File: config.mk
export PLATFORM = asap7
export DESIGN_NAME = pipeline_hazard_ctrl_flat
export DESIGN_NICKNAME = d
export VERILOG_FILES = /design/src/rtl/pipeline_ctrl_pkg.sv /design/src/rtl/pipeline_hazard_ctrl_if.sv /design/src/rtl/muldiv_stall_counter.sv /design/src/rtl/pipeline_hazard_ctrl.sv /design/src/flat_wrapper.sv
export SDC_FILE = /design/constraint.sdc
export NUM_CORES = 1
export LEC_CHECK = 0
export ABC_CLOCK_PERIOD_IN_PS = 420
export CORE_AREA = 1.2 1.2 5.3 5.5
export CORNER = BC
export DETAILED_ROUTE_END_ITERATION = 16
export DIE_AREA = 0 0 6.5 6.7
export DONT_BUFFER_PORTS = 1
export SYNTH_ARGS = -nofsm -noshare
export SYNTH_HDL_FRONTEND = slang
export SYNTH_SLANG_ARGS = --single-unit
export TNS_END_PERCENT = 30
File: constraint.sdc
# times in ps, capacitances in fF
create_clock -name vclk -period 420
set_clock_uncertainty 10 [all_clocks]
set_input_delay 126 -clock vclk [all_inputs]
set_output_delay 126 -clock vclk [all_outputs]
set_load 1 [all_outputs]
File: src/rtl/pipeline_ctrl_pkg.sv
// pipeline_ctrl_pkg: shared types and constants for the pipeline hazard controller
package pipeline_ctrl_pkg;
  typedef enum logic {RUN, MULDIV} state_t;
  localparam int DEF_MUL_CYCLES = 4;
  localparam int DEF_DIV_CYCLES = 33;
  localparam int CNT_W = 6;
endpackage

File: src/rtl/pipeline_hazard_ctrl_if.sv
// pipeline_hazard_ctrl_if: hazard inputs and stall/flush controls between datapath and controller
interface pipeline_hazard_ctrl_if;
  logic imem_busywait, dmem_busywait;
  logic [4:0] id_rs1, id_rs2, ex_rd;
  logic id_uses_rs1, id_uses_rs2, ex_mem_read, ex_branch_taken, ex_muldiv_start, ex_is_div;
  logic pc_en, if_id_en, id_ex_en, ex_mem_en, mem_wb_en;
  logic if_id_flush, id_ex_flush, ex_mem_flush, muldiv_busy, muldiv_done;
  modport master (
    output imem_busywait, dmem_busywait, id_rs1, id_rs2, ex_rd, id_uses_rs1, id_uses_rs2,
           ex_mem_read, ex_branch_taken, ex_muldiv_start, ex_is_div,
    input  pc_en, if_id_en, id_ex_en, ex_mem_en, mem_wb_en,
           if_id_flush, id_ex_flush, ex_mem_flush, muldiv_busy, muldiv_done
  );
  modport slave (
    input  imem_busywait, dmem_busywait, id_rs1, id_rs2, ex_rd, id_uses_rs1, id_uses_rs2,
           ex_mem_read, ex_branch_taken, ex_muldiv_start, ex_is_div,
    output pc_en, if_id_en, id_ex_en, ex_mem_en, mem_wb_en,
           if_id_flush, id_ex_flush, ex_mem_flush, muldiv_busy, muldiv_done
  );
endinterface

File: src/rtl/muldiv_stall_counter.sv
// muldiv_stall_counter: loadable down-counter with zero detect for multi-cycle EX ops
module muldiv_stall_counter import pipeline_ctrl_pkg::*; (
  input  logic             CLK,
  input  logic             reset,
  input  logic             load,
  input  logic [CNT_W-1:0] load_val,
  input  logic             dec,
  output logic [CNT_W-1:0] cnt,
  output logic             zero
);
  always_ff @(posedge CLK)
    if (reset) cnt <= '0;
    else if (load) cnt <= load_val;
    else if (dec) cnt <= cnt - 1'b1;
  assign zero = cnt == '0;
endmodule

File: src/rtl/pipeline_hazard_ctrl.sv
// pipeline_hazard_ctrl: stall/flush control for the 5-stage pipeline; MULDIV_EN builds the multi-cycle M-extension stall FSM
module pipeline_hazard_ctrl import pipeline_ctrl_pkg::*; #(
  parameter int MUL_CYCLES = DEF_MUL_CYCLES,
  parameter int DIV_CYCLES = DEF_DIV_CYCLES
) (
  input logic CLK,
  input logic reset,
  pipeline_hazard_ctrl_if.slave h
);
  logic bw, go, load_use, md_stall, busy, done, run_br, run_lu;
  assign bw = h.imem_busywait | h.dmem_busywait;
  assign go = ~reset & ~bw;
  assign load_use = h.ex_mem_read & (h.ex_rd != 5'd0) &
    ((h.id_uses_rs1 & (h.id_rs1 == h.ex_rd)) | (h.id_uses_rs2 & (h.id_rs2 == h.ex_rd)));
`ifdef MULDIV_EN
  localparam logic [CNT_W-1:0] MUL_N = CNT_W'(MUL_CYCLES);
  localparam logic [CNT_W-1:0] DIV_N = CNT_W'(DIV_CYCLES);
  state_t state, state_nx;
  logic [CNT_W-1:0] cnt, n_ld;
  logic cnt_zero, start, multi;
  assign multi = h.ex_is_div ? (DIV_CYCLES > 1) : (MUL_CYCLES > 1);
  assign start = (state == RUN) & h.ex_muldiv_start & ~h.ex_branch_taken & multi;
  assign n_ld = (h.ex_is_div ? DIV_N : MUL_N) - CNT_W'(2);
  // cnt counts the MULDIV cycles that remain after the current one
  muldiv_stall_counter u_cnt (
    .CLK(CLK), .reset(reset), .load(start & ~bw), .load_val(n_ld),
    .dec((state == MULDIV) & ~cnt_zero & ~bw), .cnt(cnt), .zero(cnt_zero)
  );
  always_ff @(posedge CLK)
    if (reset) state <= RUN;
    else if (!bw) state <= state_nx;
  always_comb begin
    state_nx = state;
    if (start) state_nx = MULDIV;
    else if (state == MULDIV && cnt_zero) state_nx = RUN;
  end
  assign busy = state == MULDIV;
  assign done = busy & cnt_zero;
  assign md_stall = start | (busy & ~cnt_zero);
`else
  logic unused_md;
  assign unused_md = &{1'b0, CLK, h.ex_muldiv_start, h.ex_is_div, MUL_CYCLES[0], DIV_CYCLES[0]};
  assign busy = 1'b0;
  assign done = 1'b0;
  assign md_stall = 1'b0;
`endif
  assign run_br = ~busy & h.ex_branch_taken;
  assign run_lu = ~busy & ~h.ex_branch_taken & ~md_stall & load_use;
  always_comb begin
    h.pc_en        = go & ~md_stall & ~run_lu;
    h.if_id_en     = go & ~md_stall & ~run_lu;
    h.id_ex_en     = go & ~md_stall;
    h.ex_mem_en    = go;
    h.mem_wb_en    = go;
    h.if_id_flush  = go & run_br;
    h.id_ex_flush  = go & (run_br | run_lu);
    h.ex_mem_flush = go & md_stall;
    h.muldiv_busy  = ~reset & busy;
    h.muldiv_done  = go & done;
  end
endmodule

File: src/flat_wrapper.sv
// flat-port wrapper written by rule: the top's interface ports become plain ports
module pipeline_hazard_ctrl_flat import pipeline_ctrl_pkg::*;
#(
  parameter int MUL_CYCLES = DEF_MUL_CYCLES,
  parameter int DIV_CYCLES = DEF_DIV_CYCLES
)
  (CLK, reset, h_imem_busywait, h_dmem_busywait, h_id_rs1, h_id_rs2, h_ex_rd, h_id_uses_rs1, h_id_uses_rs2, h_ex_mem_read, h_ex_branch_taken, h_ex_muldiv_start, h_ex_is_div, h_pc_en, h_if_id_en, h_id_ex_en, h_ex_mem_en, h_mem_wb_en, h_if_id_flush, h_id_ex_flush, h_ex_mem_flush, h_muldiv_busy, h_muldiv_done);
  pipeline_hazard_ctrl_if h_i ();
  input logic CLK;
  input logic reset;
  input wire logic [$bits(h_i.imem_busywait)-1:0] h_imem_busywait;
  input wire logic [$bits(h_i.dmem_busywait)-1:0] h_dmem_busywait;
  input wire logic [$bits(h_i.id_rs1)-1:0] h_id_rs1;
  input wire logic [$bits(h_i.id_rs2)-1:0] h_id_rs2;
  input wire logic [$bits(h_i.ex_rd)-1:0] h_ex_rd;
  input wire logic [$bits(h_i.id_uses_rs1)-1:0] h_id_uses_rs1;
  input wire logic [$bits(h_i.id_uses_rs2)-1:0] h_id_uses_rs2;
  input wire logic [$bits(h_i.ex_mem_read)-1:0] h_ex_mem_read;
  input wire logic [$bits(h_i.ex_branch_taken)-1:0] h_ex_branch_taken;
  input wire logic [$bits(h_i.ex_muldiv_start)-1:0] h_ex_muldiv_start;
  input wire logic [$bits(h_i.ex_is_div)-1:0] h_ex_is_div;
  output wire logic [$bits(h_i.pc_en)-1:0] h_pc_en;
  output wire logic [$bits(h_i.if_id_en)-1:0] h_if_id_en;
  output wire logic [$bits(h_i.id_ex_en)-1:0] h_id_ex_en;
  output wire logic [$bits(h_i.ex_mem_en)-1:0] h_ex_mem_en;
  output wire logic [$bits(h_i.mem_wb_en)-1:0] h_mem_wb_en;
  output wire logic [$bits(h_i.if_id_flush)-1:0] h_if_id_flush;
  output wire logic [$bits(h_i.id_ex_flush)-1:0] h_id_ex_flush;
  output wire logic [$bits(h_i.ex_mem_flush)-1:0] h_ex_mem_flush;
  output wire logic [$bits(h_i.muldiv_busy)-1:0] h_muldiv_busy;
  output wire logic [$bits(h_i.muldiv_done)-1:0] h_muldiv_done;
  assign h_i.imem_busywait = h_imem_busywait;
  assign h_i.dmem_busywait = h_dmem_busywait;
  assign h_i.id_rs1 = h_id_rs1;
  assign h_i.id_rs2 = h_id_rs2;
  assign h_i.ex_rd = h_ex_rd;
  assign h_i.id_uses_rs1 = h_id_uses_rs1;
  assign h_i.id_uses_rs2 = h_id_uses_rs2;
  assign h_i.ex_mem_read = h_ex_mem_read;
  assign h_i.ex_branch_taken = h_ex_branch_taken;
  assign h_i.ex_muldiv_start = h_ex_muldiv_start;
  assign h_i.ex_is_div = h_ex_is_div;
  assign h_pc_en = h_i.pc_en;
  assign h_if_id_en = h_i.if_id_en;
  assign h_id_ex_en = h_i.id_ex_en;
  assign h_ex_mem_en = h_i.ex_mem_en;
  assign h_mem_wb_en = h_i.mem_wb_en;
  assign h_if_id_flush = h_i.if_id_flush;
  assign h_id_ex_flush = h_i.id_ex_flush;
  assign h_ex_mem_flush = h_i.ex_mem_flush;
  assign h_muldiv_busy = h_i.muldiv_busy;
  assign h_muldiv_done = h_i.muldiv_done;
  pipeline_hazard_ctrl #(.MUL_CYCLES(MUL_CYCLES), .DIV_CYCLES(DIV_CYCLES)) u_core (.CLK(CLK), .reset(reset), .h(h_i));
endmodule
Word level (Yosys, flattened, before mapping)
Index checks and enable logic that the tools add are counted.

Word-level logic and storage cells: 19. Bits of input ports: 25. Bits in registers: 0. Output and inout bits: 10.

Equality and inequality tests: 2. Bitwise gates (word level): 16. Reduce and logical (&&, ||, !) cells: 1.

Operators with widths (number): $eq A5 B5 Y1 (2); $and A1 B1 Y1 (9); $reduce_bool A5 Y1 (1); $not A1 Y1 (4); $or A1 B1 Y1 (3).

Longest topological paths before layout
Gate-level depths: netlist of the first run.

Depth in word-level cells: 7. Mapped depth: 5. Gate-level depth less buffers: 4.

Worst setup path before layout of the first run
OpenSTA, ideal clock, no wires.

Path type: input-to-output. Start point: input h_ex_rd[4]. End point: output h_pc_en. Data arrival time: 213.9 ps. Stages: 5. Path buffers: 1. Path slack: 70.1 ps. Cell sequence: XNOR2x2 -> AND4x1 -> AO32x1 -> AOI21x1 -> BUFx2.

Longest elaborated chain between the ends: 7. Elaborated cells between the ends (all ways): 11.

RTL lines: start, declared (RTL line flat_wrapper.sv:15) `input wire logic [$bits(h_i.ex_rd)-1:0] h_ex_rd;`; $eq A5 B5 Y1 (RTL line pipeline_hazard_ctrl.sv:14) `((h.id_uses_rs1 & (h.id_rs1 == h.ex_rd)) | (h.id_uses_rs2 & (h.id_rs2 == h.ex_rd)));`; $and A1 B1 Y1 (RTL line pipeline_hazard_ctrl.sv:14); $or A1 B1 Y1 (RTL line pipeline_hazard_ctrl.sv:14); $and A1 B1 Y1 (*) (RTL line pipeline_hazard_ctrl.sv:13) `assign load_use = h.ex_mem_read & (h.ex_rd != 5'd0) &`; $and A1 B1 Y1 (*) (RTL line pipeline_hazard_ctrl.sv:48) `assign run_lu = ~busy & ~h.ex_branch_taken & ~md_stall & load_use;`; $not A1 Y1 (*); $and A1 B1 Y1 (*); end, declared (RTL line flat_wrapper.sv:22) `output wire logic [$bits(h_i.pc_en)-1:0] h_pc_en;`.

Mark *: on every way between the ends. The rest lies on a longest branch, timed or not.

Final worst setup path of the first run
Start point: input h_ex_rd[4]. End point: output h_id_ex_flush.

Longest elaborated chain between the ends: 7. Elaborated cells between the ends (all ways): 11.

RTL lines: $eq A5 B5 Y1 (RTL line pipeline_hazard_ctrl.sv:14); $and A1 B1 Y1 (RTL line pipeline_hazard_ctrl.sv:14); $or A1 B1 Y1 (RTL line pipeline_hazard_ctrl.sv:14); $and A1 B1 Y1 (*) (RTL line pipeline_hazard_ctrl.sv:13); $and A1 B1 Y1 (*) (RTL line pipeline_hazard_ctrl.sv:48); $or A1 B1 Y1 (*) (RTL line pipeline_hazard_ctrl.sv:56) `h.id_ex_flush = go & (run_br | run_lu);`; $and A1 B1 Y1 (*) (RTL line pipeline_hazard_ctrl.sv:56); end, declared (RTL line flat_wrapper.sv:28) `output wire logic [$bits(h_i.id_ex_flush)-1:0] h_id_ex_flush;`.

Marked as above.

==> impl_metrics.csv, run 1 <==
group,metric,value,unit
logic_synthesis,synthDistinctLibCells,14,
layout,post-route-util,0.233,
floorplanning,die_area,43.6,um2
floorplanning,initial_core_util,0.201,
logic_synthesis,synth_area_per_cell,0.110,um2
layout,clkbuf_count,0,
detailed_routing,wl_per_cell,1.52,um
global_route,grtUsageTotal,0.0225,
worst_setup_path,crit_arrival,207,ps
placement,numPortBuffers,0,
worst_setup_path,path_depth,4,
floorplanning,io_pins,35,
timing,rsz0062_at_grt,"no",
layout,design.seq.count,0,
cts,postCtsSetupRepairBufs,0,
timing,drv_slew,0,
worst_setup_path,crit_path_end_kind,"primary output",
timing,tightest_slew,19.6,ps
hold_path,min_path_type,"in2out",
global_route,grt_pass1_vias,253,
placement,gp_congestion,0.449,
worst_setup_path,slowest_stage,"AO32x1",
detailed_routing,drtAntennaViolNets,0,
logic_synthesis,yosysSeqAreaShare,0,
layout,fin_nets,53,
timing,hold_viol,0,
power,leakage,2.37,nW
worst_setup_path,crit_family,"compound AO/OA/AOI/OAI gates",
power,max-vdd-ir-drop,0.288,mV
detailed_routing,postRouteWirelength,85,um
timing,timing.final.crit_share,0.816,
timing,finalSetupViolCount,0,
layout,nFillCells,85,
detailed_routing,route.detailed.drc,0,
global_route,grt.overflow.total,0,
detailed_routing,initialDrtViolationCount,0,
worst_setup_path,path_max_fanout,3,
logic_synthesis,ys_warn_count,1,
flow_run,cap_viol_max_count,0,
logic_synthesis,syn_area,3.30,um2
layout,seq_area,0,um2
cts,hold_buffers,0,
worst_setup_path,slowest_delay,23,ps
floorplanning,core.rowCount,15,
detailed_routing,wirelength_m2,24,um
detailed_routing,vias,238,
hold_path,hold_depth,1,
timing,setup_tns,0,ps
timing,timing.fmax,2920,MHz
detailed_routing,dr_wl_m3,24,um
floorplanning,core_area,16.4,um2
global_route,grt_max_degree,6,
worst_setup_path,path_cells,"XNOR2x2, AND4x1, AO32x1, AO21x2",
layout,synthToLayoutAreaGrowth,15.9,%
layout,antennaDiodeCount,0,
detailed_routing,viasPerCell,4.25,
floorplanning,die_y,6.70,um
detailed_routing,wl_m4,21,um
detailed_routing,first_pass_iters,1,
run_status,run_status,"complete, no violations",
worst_setup_path,cp.required,284,ps
timing,min_period,343,ps
worst_setup_path,worst-path-buf-inv,0,
worst_setup_path,setup.worst_path.start_class,"input pin",
global_route,grt_pass1_wl,120,um
timing,slew_headroom,0.939,
layout,drive_gt1_frac,0.500,
worst_setup_path,path_class,"in2out",
logic_synthesis,synth_cells,30,
placement,dp_hpwl,85.1,um
power,power_density,2210,mW/mm2
cts,cts_resized,0,
floorplanning,die_w,6.50,um
[per-stage QoR]
step | hold slack (ps) | std cells | total power [W] | instance area, um2 | worst slack (ps)
2_1_floorplan | 255 | 32 | 0.00000924 | 3.38 | 70.1
3_3_place_gp | 256 | 56 | 0.00000845 | 3.82 | 77.2
3_5_place_dp | 256 | 56 | 0.00000850 | 3.82 | 76.9
4_1_cts | 256 | 56 | 0.00000850 | 3.82 | 76.5
5_1_grt | 256 | 56 | 0.00000889 | 3.82 | 74.5
6_report | 256 | 56 | 0.00000846 | 3.82 | 77.2
[placed cells by master (no fill, tap or decap)]
| cell | instances |
|---|---|
| AND2x2 | 2 |
| INVx2 | 1 |
| AO21x2 | 1 |
| AO32x1 | 1 |
| AND3x1 | 2 |
| XNOR2x1 | 1 |
| INVx1 | 1 |
| XNOR2x2 | 9 |
| OR5x1 | 1 |
| AND4x1 | 2 |
| AOI21x1 | 1 |
| OR3x1 | 1 |
| TIELOx1 | 3 |
[cells in the mapped netlist]
cell,n,share of area
BUFx2,6,0.13
XNOR2x1,1,0.053
AND2x2,2,0.053
AOI21x1,1,0.035
AO21x2,1,0.031
AND4x1,2,0.062
AO32x1,1,0.035
OR5x1,1,0.035
OR3x1,1,0.027
XNOR2x2,9,0.44
INVx2,1,0.018
AND3x1,2,0.053
TIELOx1,1,0.013
INVx1,1,0.013
[final cells by class]
type               instances  area (um2)  share of cell area
inverters                  2       0.102              0.0267
tie cells                  3       0.131              0.0344
well taps                 30       0.875               0.229
multi-input cells         21        2.71               0.710
[layer usage]
layer	track usage	vias up	part of all wire
M4	0.0223	14	0.25
M2	0.0399	105	0.28
M1	-	83	-
M7	0	-	0
M5	0.0226	0	0.18
M3	0.0305	36	0.28
M6	0	0	0
[power breakdown]
part	internal, W	switching (W)
clock network	0	0
registers	0	0
logic	0.00000619	0.00000227
[worst paths after layout]
check,from,to,slack [ps]
hold / removal,h_ex_branch_taken,h_if_id_flush,256
setup / recovery,h_ex_rd[4],h_id_ex_flush,77
[cells by family (layout without fill, tap and decap cells)]
family,after synthesis,after routing,synth area share
xor gates and xnor gates,10,10,0.491
and+or+nand+nor,8,8,0.230
buffers and inverters,8,2,0.164
AOI/OAI and AO/OA,3,3,0.102
other,1,3,0.0133
(Power assumes the default switching activity.)
==> run 2, diff against run 1 <==
Settings changed: ABC_AREA from default to 1, ABC_CLOCK_PERIOD_IN_PS 420 to 291.
Clock period 420 ps to 291 ps, I/O delays scaled along.
==> impl_metrics.csv, run 2 <==
group,metric,value,unit
logic_synthesis,yosysSeqAreaShare,0,
global_route,grtUsageTotal,0.0277,
timing,rsz0062_at_grt,"no",
power,power_density,3750,mW/mm2
worst_setup_path,cpMostUsedCell,"AOI21x1",
flow_run,cap_viol_max_count,0,
cts,cts_resized,0,
layout,design.seq.count,0,
worst_setup_path,path_max_fanout,4,
detailed_routing,viasPerCell,4.22,
timing,finalSetupViolCount,0,
timing,hold_viol,0,
floorplanning,core.rowCount,15,
logic_synthesis,synth_top_area_share,0.144,
floorplanning,core_area,16.4,um2
layout,synthToLayoutAreaGrowth,8.66,%
layout,final_cell_mix,"6 x NOR2x1, 5 x INVx1, 5 x XOR2x1, 5 x XNOR2x1, 5 x XNOR2x2",
cts,postCtsSetupRepairBufs,0,
worst_setup_path,crit_path_end_kind,"primary output",
global_route,grt_max_degree,5,
logic_synthesis,synth_area_per_cell,0.119,um2
worst_setup_path,cp.required,194,ps
layout,fin_nets,74,
placement,place_area,6.59,um2
hold_path,hold_depth,2,
floorplanning,die_y,6.70,um
worst_setup_path,crit_arrival,156,ps
timing,setup_tns,0,ps
detailed_routing,vias,325,
detailed_routing,wl_per_cell,1.21,um
run_status,run_status,"complete, no violations",
logic_synthesis,synthTopCellsByCount,"6 x BUFx2, 6 x NOR2x1",
layout,drive_gt1_frac,0.213,
detailed_routing,route.detailed.drc,0,
worst_setup_path,worst-path-buf-inv,0,
timing,drv_slew,0,
hold_path,holdPathEnd,"h_if_id_flush",
detailed_routing,initialDrtViolationCount,1,
timing,tightest_slew,29.7,ps
power,max-vdd-ir-drop,0.495,mV
global_route,grt_pass1_wl,157,um
detailed_routing,first_pass_iters,2,
layout,layout_commonest_cell,"NOR2x1",
placement,gp_congestion,0.456,
logic_synthesis,synth_cells,51,
global_route,grt_pass1_vias,396,
logic_synthesis,ys_warn_count,1,
hold_path,min_path_type,"in2out",
worst_setup_path,setup.worst_path.start_class,"input pin",
worst_setup_path,path_class,"in2out",
worst_setup_path,path_cells,"XNOR2x1, NAND2x2, NOR2x1, NAND2x1, AOI21x1, AOI21x1",
placement,dp_hpwl,95,um
timing,slew_headroom,0.907,
layout,clkbuf_count,0,
layout,antennaDiodeCount,0,
logic_synthesis,yosys-top-cells-area,"XNOR2x1 14%, XOR2x1 14%, XNOR2x2 13%, NOR2x1 8.7%, NOR3x1 7.9%",
worst_setup_path,slowest_stage,"XNOR2x1",
floorplanning,io_pins,35,
timing,timing.fmax,3950,MHz
layout,nFillCells,101,
logic_synthesis,syn_area,6.07,um2
logic_synthesis,yosysTopAreaCell,"XNOR2x1",
detailed_routing,drtAntennaViolNets,0,
floorplanning,die_area,43.6,um2
worst_setup_path,slowest_delay,15,ps
hold_path,hold_start,"h_ex_branch_taken",
global_route,grt.overflow.total,0,
cts,hold_buffers,0,
layout,design_area,6.59,um2
placement,numPortBuffers,0,
timing,min_period,253,ps
floorplanning,die_w,6.50,um
power,fin_total_pwr,0.0000247,W
floorplanning,initial_core_util,0.370,
power,leakage,4.04,nW
timing,timing.final.crit_share,0.869,
layout,seq_area,0,um2
logic_synthesis,synthDistinctLibCells,16,
detailed_routing,postRouteWirelength,93,um
worst_setup_path,crit_family,"simple AND/OR/NAND/NOR gates",
-- run 2: worst max-delay path by stage --
stage | startpoint | to | cells past startpoint
6_report | h_ex_rd[4] | h_if_id_en | 6
5_1_grt | h_ex_rd[0] | h_pc_en | 6
4_1_cts | h_ex_rd[4] | h_if_id_en | 6
3_5_place_dp | h_ex_rd[4] | h_if_id_en | 6
3_3_place_gp | h_ex_rd[4] | h_pc_en | 6
2_1_floorplan | h_ex_rd[4] | h_pc_en | 7
-- run 2: per-stage QoR --
stage	cells	util	setup WS, ps	hold slack (ps)
after detailed placement	77	0.402	37.1	184
after global routing	77	0.402	34.7	185
after global placement	77	0.402	37.7	184
after CTS	77	0.402	37.1	184
final	77	0.402	38.1	183
after floorplan	53	-	26.4	182
-- run 2: cells by family after synthesis --
family / synth area share
other: 0.00721
buffers and inverters: 0.123
XOR/XNOR: 0.421
AND/OR/NAND/NOR: 0.358
AO/OA/AOI/OAI: 0.0913
-- run 2: area by class of cell --
type / instances / area, um2 / share of cell area
tie: 3 / 0.131 / 0.0199
multi-input combinational: 38 / 5.28 / 0.801
tap: 30 / 0.875 / 0.133
inverter: 6 / 0.306 / 0.0465
-- run 2: per-layer routing --
metal,part of all wire,up-vias,GRT usage,routed length [um]
M3,0.35,34,0.0511,33
M7,0,-,0,0
M1,-,120,-,-
M6,0,0,0,0
M5,0.17,0,0.0206,16
M4,0.20,18,0.0233,19
M2,0.25,153,0.0435,23
-- run 2: power by group --
part / total [W] / internal (W) / switching, W
Sequential: 0 / 0 / 0
Clock: 0 / 0 / 0
Combinational: 0.0000247 / 0.0000130 / 0.0000118
Total: 0.0000247 / 0.0000130 / 0.0000118
